`src/rtl/fetch_stage.sv`:
```
// Instruction-fetch stage: owns the PC, addresses the instruction ROM and
// registers the fetched word into the IF/ID pipeline register.
module fetch_stage #(
    parameter logic [31:0] RESET_PC = 32'hBFC00000,
    parameter logic [31:0] ROM_BASE = 32'hBFC00000,
    parameter logic [31:0] ROM_LAST = 32'hBFC00FFC,
    parameter logic [31:0] NOP      = 32'h00000013
) (
    input  logic        clk_i,
    input  logic        rst_ni,
    input  logic        stall_i,
    input  logic        redirect_i,
    input  logic [31:0] redirect_pc_i,
    output logic [31:0] imem_addr_o,
    input  logic [31:0] imem_data_i,
    output logic [31:0] id_instr_o,
    output logic [31:0] id_pc_o,
    output logic [31:0] id_pc_plus4_o,
    output logic        id_valid_o,
    output logic        fetch_fault_o
);

    typedef enum logic [0:0] {
        RUN  = 1'b0,
        HALT = 1'b1
    } state_t;

    state_t      state_r, state_nxt_s;
    logic [31:0] pc_r, pc_nxt_s;
    logic [31:0] instr_nxt_s, idpc_nxt_s, idpc4_nxt_s;
    logic        valid_nxt_s, fault_nxt_s;
    logic [31:0] pc_plus4_s;

    function automatic logic pc_illegal(input logic [31:0] pc);
        return (pc < ROM_BASE) || (pc > ROM_LAST) || (pc[1:0] != 2'b00);
    endfunction

    assign pc_plus4_s  = pc_r + 32'd4;
    assign imem_addr_o = pc_r;

    // Next-state and next IF/ID contents; redirect beats stall, stall beats fetch.
    always_comb begin
        state_nxt_s = state_r;
        pc_nxt_s    = pc_r;
        instr_nxt_s = id_instr_o;
        idpc_nxt_s  = id_pc_o;
        idpc4_nxt_s = id_pc_plus4_o;
        valid_nxt_s = id_valid_o;
        fault_nxt_s = fetch_fault_o;
        if (redirect_i) begin
            state_nxt_s = RUN;
            pc_nxt_s    = redirect_pc_i;
            instr_nxt_s = NOP;
            idpc_nxt_s  = 32'h0;
            idpc4_nxt_s = 32'h0;
            valid_nxt_s = 1'b0;
            fault_nxt_s = 1'b0;
        end else if (stall_i) begin
            state_nxt_s = state_r;
        end else begin
            case (state_r)
                RUN: begin
                    if (pc_illegal(pc_r)) begin
                        state_nxt_s = HALT;
                        instr_nxt_s = NOP;
                        idpc_nxt_s  = 32'h0;
                        idpc4_nxt_s = 32'h0;
                        valid_nxt_s = 1'b0;
                        fault_nxt_s = 1'b1;
                    end else begin
                        pc_nxt_s    = pc_plus4_s;
                        instr_nxt_s = imem_data_i;
                        idpc_nxt_s  = pc_r;
                        idpc4_nxt_s = pc_plus4_s;
                        valid_nxt_s = 1'b1;
                        fault_nxt_s = 1'b0;
                    end
                end
                HALT: begin
                    instr_nxt_s = NOP;
                    idpc_nxt_s  = 32'h0;
                    idpc4_nxt_s = 32'h0;
                    valid_nxt_s = 1'b0;
                    fault_nxt_s = 1'b1;
                end
                default: begin
                    state_nxt_s = HALT;
                    instr_nxt_s = NOP;
                    idpc_nxt_s  = 32'h0;
                    idpc4_nxt_s = 32'h0;
                    valid_nxt_s = 1'b0;
                    fault_nxt_s = 1'b1;
                end
            endcase
        end
    end

    // State, PC and IF/ID register with synchronous reset.
    always_ff @(posedge clk_i) begin
        if (!rst_ni) begin
            state_r       <= RUN;
            pc_r          <= RESET_PC;
            id_instr_o    <= NOP;
            id_pc_o       <= 32'h0;
            id_pc_plus4_o <= 32'h0;
            id_valid_o    <= 1'b0;
            fetch_fault_o <= 1'b0;
        end else begin
            state_r       <= state_nxt_s;
            pc_r          <= pc_nxt_s;
            id_instr_o    <= instr_nxt_s;
            id_pc_o       <= idpc_nxt_s;
            id_pc_plus4_o <= idpc4_nxt_s;
            id_valid_o    <= valid_nxt_s;
            fetch_fault_o <= fault_nxt_s;
        end
    end

endmodule

```
`config.mk`:
```
export PLATFORM = ihp-sg13g2
export DESIGN_NAME = fetch_stage
export DESIGN_NICKNAME = d
export VERILOG_FILES = /design/src/rtl/fetch_stage.sv
export SDC_FILE = /design/constraint.sdc
export NUM_CORES = 1
export LEC_CHECK = 0
export BUFFER_PORTS_ARGS = -buffer_cell sg13g2_buf_2
export CELL_PAD_IN_SITES_DETAIL_PLACEMENT = 1
export CELL_PAD_IN_SITES_GLOBAL_PLACEMENT = 2
export CORE_MARGIN = 35
export CORE_UTILIZATION = 32
export CTS_BUF_LIST = sg13g2_buf_4
export CTS_CLUSTER_DIAMETER = 50
export DETAILED_ROUTE_END_ITERATION = 8
export PLACE_DENSITY = 0.91
export SETUP_SLACK_MARGIN = 0.02
export SYNTH_ARGS = -nofsm -noshare
export SYNTH_HDL_FRONTEND = slang
export SYNTH_SLANG_ARGS = --single-unit
export TNS_END_PERCENT = 50
```
`constraint.sdc`:
```
create_clock -name clk_i -period 1.9 [get_ports clk_i]
set_input_delay 0.095 -clock clk_i [delete_from_list [all_inputs] [get_ports clk_i]]
set_output_delay 0.095 -clock clk_i [all_outputs]
set_load 0.1 [all_outputs]
```
# [Word level (Yosys, flattened, before mapping)]
# Cells that the tools add are included.
[op_classes] add_sub_neg=1 magnitude_cmp=2 eq_ne=3 muxes=15 bitwise=2 n_reduce_logical=5
[ops] op="$mux W32" count=7
[ops] op="$pmux W32 S2" count=3
[ops] op="$add A32 B3 Y32 const B" count=1
[ops] op="$gt A32 B32 Y1 const B" count=1
[ops] op="$lt A32 B32 Y1 const B" count=1
[ops] op="$ne A2 B2 Y1 const B" count=2
[ops] op="$pmux W1 S2" count=2
[ops] op="$mux W1" count=3
[ops] op="$reduce_and A3 Y1" count=1
[ops] op="$logic_or A1 B1 Y1" count=2
[ops] op="$ne A2 B1 Y1 const B" count=1
[ops] op="$not A1 Y1" count=2
[ops] op="$reduce_bool A2 Y1" count=1
[ops] op="$reduce_or A2 Y1" count=1
[word_totals] reg_bits=131 inputBits=68 out_inout_bits=130 elab_cells=35

# [Logic depth before layout (Yosys ltp)]
# Gate-level depths: netlist of the first run.
[depth] ltp_word=7 depth_mapped=7 ltp_nobuf=5

# [Worst setup path after synthesis of the first run]
# OpenSTA, ideal clock, no wires.
[synth_path] path_kind="reg-to-reg" start="reg pc_r[3] (netlist: imem_addr_o[3])" end="reg pc_r[8] (netlist: imem_addr_o[8])" setup_time_ns=0.128 arrival_time_ns=1.304 required_time_ns=1.772 setup_slack_ns=0.468 path_stages_with_launch=6 path_buffers=0 synth_period_minus_slack_ns=1.432 path_cell_list="dfrbpq_1 -> and4_1 -> nand3_1 -> nor4_1 -> xnor2_1 -> a21oi_1"
[synth_between] elab_chain_len=5 word_cells_on_any_way=11 cone_classes="add/sub: 1; order compare: 2; eq/ne: 1; mux: 4; reduce/logical: 3"
[synth_lines] item="start, declared" line="29" source="logic [31:0] pc_r, pc_nxt_s;"
[synth_lines] item="start signal, assigned" line="110" source="pc_r <= pc_nxt_s;"
[synth_lines] item="$add A32 B3 Y32, or another cell as far along" line="38" source="assign pc_plus4_s = pc_r + 32'd4;"
[synth_lines] item="$mux W32 / $logic_or A1 B1 Y1 (equally long branches)" line="63, 35"
[synth_lines] item="$mux W32 / $logic_or A1 B1 Y1 (equally long branches)" line="61, 35"
[synth_lines] item="$mux W32 / $ne A2 B2 Y1 (equally long branches)"
[synth_lines] item="$mux W32 / $reduce_and A3 Y1 (equally long branches)"
# Several ways; a longest one is shown, not always the timed one. The select of a mux whose other input is x is not followed.
# A chain may end at the register's enable or synchronous reset.

# [Worst setup path in the final report of the first run]
[layout_path] start="reg pc_r[12] (netlist: imem_addr_o[12])" end="reg id_instr_o[19]"
[layout_between] elab_chain_len=5 word_cells_on_any_way=6 cone_classes="order compare: 2; mux: 2; reduce/logical: 2"
[layout_lines] item="$lt A32 B32 Y1 / $gt A32 B32 Y1 (equally long branches)" line="35" source="return (pc < ROM_BASE) || (pc > ROM_LAST) || (pc[1:0] != 2'b00);"
[layout_lines] item="$logic_or A1 B1 Y1 * (2 in a row)" line="35"
[layout_lines] item="$mux W32 *" line="63" source="if (pc_illegal(pc_r)) begin"
[layout_lines] item="$pmux W32 S2 *" line="61" source="case (state_r)"
[layout_lines] item="end signal, assigned" line="111" source="id_instr_o <= instr_nxt_s;"
[layout_lines] item="end, declared" line="16" source="output logic [31:0] id_instr_o,"
# Every way passes the cells marked *; elsewhere a longest branch is shown, timed or not.

==> run_results.csv, run 1 <==
group,metric,value,unit
sta,whs,0.01634,ns
cts,clock-sinks,87,
route,vias_per_cell,5.103,
sta,fmax,649.4,MHz
placement,placed_cells,691,
layout,layout_common_cells,"buf_2, dfrbpq_1, tiehi",
power,seqPwrFrac,65.1,%
status,violations,"max-fanout violations",
die,start_util,33.41,%
placement,io_buffer_count,172,
cts,cts_tree,"built",
route,wirelength,24930,microns
global_routing,grt_pass1_wl,35190,microns
sta,finalSetupTns,0,ns
placement,dp_hpwl,20020,microns
route,vias,3950,
sta,max_slew_margin,88.76,%
sta,post-route-period-util,81.05,%
sta,worst_pin_slew,0.2819,ns
global_routing,grt_pass1_vias,4309,
layout,drive_gt1_share,25.45,%
cts,insertion_delay,0.29,ns
global_routing,grt_antenna_before_repair,0,
route,detail-route-antenna-nets,0,
die,pin_count,198,
worst_setup_path,cp-start-kind,"flop",
layout,seq_area,4262,sq um
power,combPwrFrac,15.1,%
die,std_cell_rows,39,
layout,diodes,0,
sta,skew,0.006763,ns
synth,ys_warn_count,1,
layout,final_area,10800,sq um
synth,synth_cells,439,
power,internal_power,3008,uW
sta,rsz0062_at_grt,"false",
worst_setup_path,endpoint_kind,"flop",
power,power_switching,872.8,uW
power,p_clk_share,19.7,%
synth,ys_seq_area_share,56.52,%
synth,avgSynthCellArea,17.18,sq um
status,status,"finished, violations left",
cts,clk_pin_slew,0.05,ns
layout,fill_cells,1590,
hold_path,hp-class,"in -> reg",
layout,instances_no_fill,774,
cts,root_buffer,"buf_4",
power,swShare,22.49,%
worst_setup_path,setup.worst_path.class,"reg -> reg",
worst_setup_path,worstPathRequired,2.05,ns
route,drc_errors,0,
layout,syn_to_final_growth,43.20,%
synth,synth.distinct_cells,32,
sta,hold_viol_final,0,
sta,setup_viol,0,
cts,clock_path_buffers,2,
route,drt_iter0_markers,193,
synth,synth.cell_area,7542,sq um
sta,min_period,1.540,ns
global_routing,overflow,0,
cts,numCtsBuffers,17,
die,dieArea,49960,sq um
die,core_region_area,22570,sq um
flow_run,maxCapViolCount,0,
worst_setup_path,critPathLaunch,"imem_addr_o[12]",
placement,dpl_cell_area,9575,sq um
power,power_leakage,0.7195,uW
layout,fin_nets,835,
power,cellPowerDensity,359.3,nW/um^2
power,vdd_drop_max,0.005082,V
hold_path,hp-start,"redirect_pc_i[20]",
die,die_width,223.5,microns
layout,layout_commonest_cell,"buf_2",
route,post_drt_wl_per_cell,32.20,microns
sta,drv_slew,0,
die,tap_cells,0,
worst_setup_path,worst-path-max-fanout,8,
die,die-height,223.5,microns
layout,multi_input_area,2598,sq um
global_routing,grt_start_max_net_pins,17,
global_routing,grt.total_usage,6.361,%
worst_setup_path,crit_arrival,1.69,ns
placement,gp_congestion,0.5820,
cts,htree_levels,4,
route,drtPass1Iterations,4,
sta,drv_fanout,1,
synth,ys_seq_elements,87,
worst_setup_path,worstReg2RegStart,"imem_addr_o[12]",
-- cell families after synthesis --
| logic type | count (synthesis) | synth area share, % |
|---|---|---|
| and+or+nand+nor | 168 | 19.13 |
| AOI/OAI and AO/OA | 85 | 11.50 |
| other | 2 | 0.1925 |
| buffers and inverters | 78 | 8.855 |
| xor gates and xnor gates | 16 | 3.080 |
| DFF | 87 | 56.52 |
| muxes | 3 | 0.7218 |
-- routing by layer --
layer	share of wire (%)	track usage [%]	wire length (microns)	vias up
Metal5	0	0	0	-
Metal4	0.67	0	168	0
Metal3	46	10.75	11410	43
Metal2	54	15.11	13350	1822
Metal1	-	-	-	2085
-- per-stage QoR --
| stage | util [%] | setup WS (ns) | power, uW |
|---|---|---|---|
| global route | 47.85 | 0.1552 | 4006 |
| CTS | 47.34 | 0.3288 | 3887 |
| floorplan | - | 0.4680 | 2938 |
| global placement | 42.42 | 0.4553 | 3058 |
| detailed placement | 42.42 | 0.3485 | 3065 |
| finish | 47.85 | 0.3600 | 3881 |
-- state kept, by name (all words and copies together), names as in the netlist --
register and count:
id_pc_plus4_o 11, imem_addr_o 32, id_instr_o 32, fetch_fault_o 1, id_pc_o 11
-- critical path, stage by stage, from the launching register on --
cell and delay, ns:
dfrbpq_1 0.21, nor4_2 0.17, nand2_2 0.18, nor4_2 0.24, buf_1 0.20, buf_1 0.21
a22oi_1 0.11, nor2_1 0.09
-- layout make-up --
cell class                      count  share of cell area [%]
Clock inverter                      9                  0.4536
Tie cell                          112                   7.526
Timing Repair Buffer              273                   26.02
Clock buffer                       17                   2.285
Multi-Input combinational cell    272                   24.06
Sequential cell                    87                   39.46
Inverter                            4                  0.2016
-- timing repair --
action                                 4_1_cts  5_1_grt
setup buffers                                0        0
resized for setup                            0        0
hold buffers                                50        7
endpoints found under the hold margin       49        7
-- Yosys cell counts (all sizes together) --
master,number,share of area (%)
xnor2,14,2.7
buf,74,8.6
nor3,4,0.58
o21ai,11,1.3
nor4,10,2.0
nor2,58,5.6
mux2,3,0.72
xor2,2,0.38
and2,4,0.48
a21oi,24,2.9
tiehi,1,0.096
dfrbpq,87,57
and3,2,0.34
or4,2,0.38
nor2b,14,1.8
nand2b,1,0.12
inv,4,0.29
nand4,5,0.72
nand2,51,5.0
a221oi,2,0.38
and4,1,0.19
nand3,15,1.8
a22oi,48,6.9
tielo,1,0.096
nand3b,1,0.17
-- worst paths after layout --
kind | endpoint | slack (ns) | cells past startpoint
setup / recovery | id_instr_o[19] | 0.36 | 7
hold reg to reg | id_pc_plus4_o[12] | 0.31 | 2
hold / removal | imem_addr_o[20] | 0.02 | 3
setup reg to reg | id_instr_o[19] | 0.36 | 7
-- power groups by stage --
stage / logic (uW) / clock network, uW / registers, uW
2_1_floorplan: 237 / 0 / 2700
3_3_place_gp: 498 / 0 / 2560
3_5_place_dp: 503 / 0 / 2560
4_1_cts: 567 / 792 / 2530
5_1_grt: 622 / 854 / 2530
6_report: 588 / 765 / 2530
Power figures use the tool's default switching activity.
==> run 2: changes to the inputs <==
--- a/config.mk
+++ b/config.mk
@@ -9,11 +9,11 @@
 export CELL_PAD_IN_SITES_DETAIL_PLACEMENT = 1
 export CELL_PAD_IN_SITES_GLOBAL_PLACEMENT = 2
 export CORE_MARGIN = 35
-export CORE_UTILIZATION = 32
+export CORE_UTILIZATION = 30
 export CTS_BUF_LIST = sg13g2_buf_4
 export CTS_CLUSTER_DIAMETER = 50
 export DETAILED_ROUTE_END_ITERATION = 8
-export PLACE_DENSITY = 0.91
+export PLACE_DENSITY = 0.86
 export SETUP_SLACK_MARGIN = 0.02
 export SYNTH_ARGS = -nofsm -noshare
 export SYNTH_HDL_FRONTEND = slang
==> constraint.sdc (replaced) <==
create_clock -name clk_i -period 1.6 [get_ports clk_i]
set_input_delay 0.08 -clock clk_i [delete_from_list [all_inputs] [get_ports clk_i]]
set_output_delay 0.08 -clock clk_i [all_outputs]
set_load 0.1 [all_outputs]
==> run_results.csv, run 2 (same netlist as run 1, synthesis figures left out) <==
group,metric,value,unit
status,status,"finished, violations left",
status,violations,"max-fanout violations",
layout,layout_common_cells,"buf_2, dfrbpq_1, tiehi",
sta,skew,0.005546,ns
layout,fin_nets,847,
route,drc_errors,0,
power,cellPowerDensity,422.0,nW/um^2
cts,ctsHoldBuffers,66,
layout,drive_gt1_share,25.70,%
global_routing,grt_start_max_net_pins,17,
layout,final_area,11010,sq um
worst_setup_path,setup.worst_path.class,"reg -> reg",
die,pin_count,198,
worst_setup_path,worst-path-max-fanout,8,
placement,io_buffer_count,172,
sta,fmax,733.0,MHz
hold_path,hold_end,"imem_addr_o[11]",
sta,finalSetupTns,0,ns
route,drt_iter0_markers,144,
die,die_width,228.6,microns
worst_setup_path,endpoint_kind,"flop",
cts,post-cts-setup-buffers,0,
layout,syn_to_final_growth,46.02,%
die,die-height,228.6,microns
worst_setup_path,worstReg2RegStart,"imem_addr_o[12]",
worst_setup_path,cp-start-kind,"flop",
worst_setup_path,worstPathRequired,1.78,ns
die,tap_cells,0,
route,post_drt_wl_per_cell,33.17,microns
sta,drv_fanout,1,
worst_setup_path,crit_arrival,1.54,ns
route,wirelength,26070,microns
cts,cts_resized,0,
layout,layout_commonest_cell,"buf_2",
worst_setup_path,reg2reg_depth,8,
cts,clk_pin_slew,0.05,ns
route,vias_per_cell,5.134,
global_routing,grt_antenna_before_repair,0,
power,vdd_drop_max,0.01316,V
layout,diodes,0,
cts,numCtsBuffers,17,
sta,hold_viol_final,0,
placement,dp_hpwl,20230,microns
global_routing,grt_pass1_vias,4425,
die,core_region_area,24550,sq um
worst_setup_path,r2r-end,"id_pc_plus4_o[6]",
worst_setup_path,critPathBufInv,3,
sta,drv_slew,0,
hold_path,hp-class,"in -> reg",
sta,rsz0062_at_grt,"false",
die,dieArea,52240,sq um
cts,htree_levels,4,
route,detail-route-antenna-nets,0,
worst_setup_path,crit_top_cell,"nor4_2",
sta,max_slew_margin,90.22,%
power,p_total,4647,uW
cts,root_buffer,"buf_4",
worst_setup_path,worstPathCellList,"nor4_2, nand2_2, nor4_2, buf_8, buf_2, buf_1, a22oi_1, nor2_1",
route,drtPass1Iterations,4,
hold_path,hp-start,"redirect_i",
sta,worst_pin_slew,0.2453,ns
layout,fill_cells,1742,
cts,clock_path_buffers,2,
route,wl_metal2,13790,microns
route,vias,4035,
cts,clock-sinks,87,
route,dr_wl_metal4,371,microns
worst_setup_path,ff2ff_setup_slack,0.24,ns
die,start_util,30.72,%
hold_path,hold_depth,3,
worst_setup_path,crit_path_max_incr_delay,0.20,ns
global_routing,grt_pass1_wl,36670,microns
placement,dpl_cell_area,9624,sq um
power,power_leakage,0.8354,uW
cts,cts_tree,"built",
global_routing,grt.total_usage,6.545,%
worst_setup_path,critPathSlowestCell,"dfrbpq_1",
route,wl_metal3,11910,microns
sta,min_period,1.364,ns
worst_setup_path,cp_num_cells,8,
cts,insertion_delay,0.30,ns
die,std_cell_rows,41,
sta,post-route-period-util,85.27,%
flow_run,maxCapViolCount,0,
sta,setup_viol,0,
worst_setup_path,path_delay_family,"simple AND/OR/NAND/NOR gates",
global_routing,overflow,0,
placement,gp_congestion,0.5854,
## run 2: changes by cell type in the layout (fill, tap and decap cells not counted)
cell	delta
buf_1	-3
buf_8	+1
buf_4	+2
buf_2	+2
dlygate4sd3_1	+10
## run 2: how the worst max path moves through the flow
stage,from,endpoint,slack [ns]
after detailed placement,imem_addr_o[12],id_pc_plus4_o[6],0.23
after CTS,imem_addr_o[12],id_pc_plus4_o[6],0.21
final,imem_addr_o[12],id_pc_plus4_o[6],0.24
after global routing,imem_addr_o[12],id_pc_plus4_o[6],0.08
after floorplan,imem_addr_o[3],imem_addr_o[8],0.17
after global placement,imem_addr_o[12],id_pc_plus4_o[7],0.29
## run 2: worst reg2reg max path, stage by stage (launching register included)
cell and delay [ns]:
dfrbpq_1 0.20, nor4_2 0.16, nand2_2 0.10, nor4_2 0.18, buf_8 0.12, buf_2 0.12
buf_1 0.17, a22oi_1 0.09, nor2_1 0.09
## run 2: power breakdown
group / total (uW) / internal (uW) / switching, uW
combinational: 719 / 222 / 496
sequential: 3000 / 2960 / 42.0
clock: 927 / 405 / 521
total: 4650 / 3590 / 1060
## run 2: layout make-up
cell class | instances | area (sq um) | share of cell area (%)
clock inverter | 9 | 48.99 | 0.4448
sequential | 87 | 4262 | 38.70
multi-input combinational | 272 | 2598 | 23.59
timing repair buffer | 285 | 3023 | 27.45
clock buffer | 17 | 246.8 | 2.241
inverter | 4 | 21.77 | 0.1977
tie | 112 | 812.9 | 7.381
## run 2: through the flow
stage	worst slack [ns]	util, %	hold WS, ns	instances
2_1_floorplan	0.1680	-	0.1830	549
3_3_place_gp	0.2921	39.20	0.2608	693
3_5_place_dp	0.2280	39.20	0.2639	693
4_1_cts	0.2079	44.80	0.008816	785
5_1_grt	0.07913	44.86	0.0008568	786
6_report	0.2357	44.86	0.02459	786
## run 2: layer usage
metal	track usage, %	vias up	share of wire, %
Metal2	16.03	1868	53
Metal5	0	-	0
Metal4	0	0	1.4
Metal3	10.69	50	46
Metal1	-	2117	-
==> run 3: changes to the inputs <==
--- a/config.mk
+++ b/config.mk
@@ -5,6 +5,7 @@
 export SDC_FILE = /design/constraint.sdc
 export NUM_CORES = 1
 export LEC_CHECK = 0
+export ABC_CLOCK_PERIOD_IN_PS = 1600
 export BUFFER_PORTS_ARGS = -buffer_cell sg13g2_buf_2
 export CELL_PAD_IN_SITES_DETAIL_PLACEMENT = 1
 export CELL_PAD_IN_SITES_GLOBAL_PLACEMENT = 2
@@ -13,7 +14,8 @@
 export CTS_BUF_LIST = sg13g2_buf_4
 export CTS_CLUSTER_DIAMETER = 50
 export DETAILED_ROUTE_END_ITERATION = 8
-export PLACE_DENSITY = 0.86
+export GPL_TIMING_DRIVEN = 0
+export PLACE_DENSITY = 0.8
 export SETUP_SLACK_MARGIN = 0.02
 export SYNTH_ARGS = -nofsm -noshare
 export SYNTH_HDL_FRONTEND = slang
==> run_results.csv, run 3 (same netlist as run 1, synthesis figures left out) <==
group,metric,value,unit
cts,numCtsBuffers,17,
die,start_util,30.72,%
die,die-height,228.6,microns
global_routing,grt_pass1_vias,4509,
global_routing,grt_pass1_wl,37460,microns
route,wl_metal3,11930,microns
sta,rsz0062_at_grt,"false",
layout,fin_nets,907,
route,drt_iter0_markers,167,
layout,syn_to_final_growth,52.54,%
flow_run,maxCapViolCount,0,
cts,clock-sinks,87,
route,vias_per_cell,4.918,
die,std_cell_rows,41,
route,vias,4161,
worst_setup_path,crit_arrival,1.65,ns
worst_setup_path,cp-start-kind,"flop",
worst_setup_path,endpoint_kind,"flop",
power,vdd_drop_max,0.006040,V
worst_setup_path,worstPathCellList,"nor4_2, nand2_2, buf_4, buf_1, nor3_2, nand4_1, buf_2, a21oi_1",
layout,final_area,11510,sq um
layout,diodes,0,
placement,dpl_cell_area,10140,sq um
cts,insertion_delay,0.30,ns
placement,io_buffer_count,171,
status,status,"finished, violations left",
power,power_leakage,0.8059,uW
sta,hold_viol_final,0,
cts,clock_path_buffers,2,
sta,max_slew_margin,90.45,%
status,violations,"max-fanout violations",
sta,drv_slew,0,
sta,drv_fanout,1,
cts,clk_pin_slew,0.05,ns
layout,drive_gt1_share,24.35,%
sta,min_period,1.461,ns
worst_setup_path,path_delay_family,"simple AND/OR/NAND/NOR gates",
global_routing,overflow,0,
worst_setup_path,critPathBufInv,3,
sta,finalSetupTns,0,ns
route,dr_wl_metal4,297,microns
layout,fill_cells,1747,
worst_setup_path,worst-path-max-fanout,8,
die,tap_cells,0,
global_routing,grt_start_max_net_pins,17,
die,core_region_area,24550,sq um
global_routing,grt.total_usage,6.719,%
sta,setup_viol,0,
route,drtPass1Iterations,4,
worst_setup_path,setup.worst_path.class,"reg -> reg",
sta,post-route-period-util,91.29,%
route,post_drt_wl_per_cell,31.93,microns
route,drc_errors,0,
cts,htree_levels,4,
route,maxUsedRoutingLayer,"Metal5",
global_routing,grt_antenna_before_repair,0,
power,cellPowerDensity,406.6,nW/um^2
placement,gp_congestion,0.5895,
cts,cts_tree,"built",
sta,skew,0.008514,ns
layout,layout_common_cells,"buf_2, buf_1, dfrbpq_1, tiehi, dlygate4sd3_1",
sta,worst_pin_slew,0.2395,ns
die,dieArea,52240,sq um
sta,fmax,684.6,MHz
route,wl_metal2,14780,microns
cts,root_buffer,"buf_4",
die,die_width,228.6,microns
placement,dp_hpwl,21950,microns
worst_setup_path,critPathSlowestCell,"dfrbpq_1",
die,pin_count,198,
route,wirelength,27010,microns
worst_setup_path,crit_path_max_incr_delay,0.22,ns
worst_setup_path,worstPathRequired,1.79,ns
layout,layout_commonest_cell,"buf_2",
route,detail-route-antenna-nets,0,
hold_path,hp-class,"in -> reg",
[run 3: cell types whose count changed in the layout (fill, tap and decap cells not counted)]
cell / previous run / this run
buf_1: 41 / 99
buf_8: 1 / 6
dlygate4sd3_1: 67 / 65
buf_4: 19 / 18
[run 3: worst register-to-register path, stage by stage, from the launching register on]
cell and delay (ns):
dfrbpq_1 0.22, nor4_2 0.17, nand2_2 0.15, buf_4 0.12
buf_1 0.18, nor3_2 0.17, nand4_1 0.15, buf_2 0.12
a21oi_1 0.07
[run 3: final timing paths]
kind / from / endpoint / slack, ns / depth (start not counted)
max: imem_addr_o[12] / imem_addr_o[12] / 0.14 / 8
min: stall_i / id_pc_plus4_o[4] / 0.14 / 4
max reg2reg: imem_addr_o[12] / imem_addr_o[12] / 0.14 / 8
min reg2reg: id_pc_plus4_o[12] / id_pc_plus4_o[12] / 0.32 / 2
[run 3: layer usage]
metal | global-route usage [%] | vias to the layer above
Metal5 | 0 | -
Metal4 | 0 | 2
Metal3 | 10.60 | 25
Metal2 | 16.92 | 1906
Metal1 | - | 2228
[run 3: through the flow]
| stage | utilization (%) | worst slack, ns | hold WS, ns | power, uW | cells |
|---|---|---|---|---|---|
| floorplan | - | 0.1680 | 0.1830 | 3489 | 549 |
| global placement | 40.30 | 0.3074 | 0.2552 | 3652 | 720 |
| detailed placement | 41.30 | 0.1438 | 0.2600 | 3683 | 754 |
| CTS | 46.63 | 0.1237 | 0.01163 | 4704 | 842 |
| global route | 46.87 | 0.02500 | 0.1454 | 4839 | 846 |
| finish | 46.87 | 0.1394 | 0.1444 | 4678 | 846 |
[run 3: cell type report]
class / count / area, sq um / area share, %
clock inverter: 9 / 48.99 / 0.4258
tie: 112 / 812.9 / 7.065
timing repair buffer: 271 / 2869 / 24.93
inverter: 4 / 21.77 / 0.1892
sequential: 87 / 4262 / 37.04
buffer: 74 / 645.9 / 5.614
clock buffer: 17 / 246.8 / 2.145
multi-input combinational: 272 / 2598 / 22.58
[run 3: timing repair]
action	CTS	global route
hold buffers	62	3
hold endpoints to repair	62	3
setup buffers	0	1
resized for setup	0	0
setup endpoints to repair	0	2
[run 3: where the power goes]
group / switching (uW) / internal [uW]
registers: 41.4 / 2960
clock network: 523 / 405
logic: 512 / 237
total: 1080 / 3600
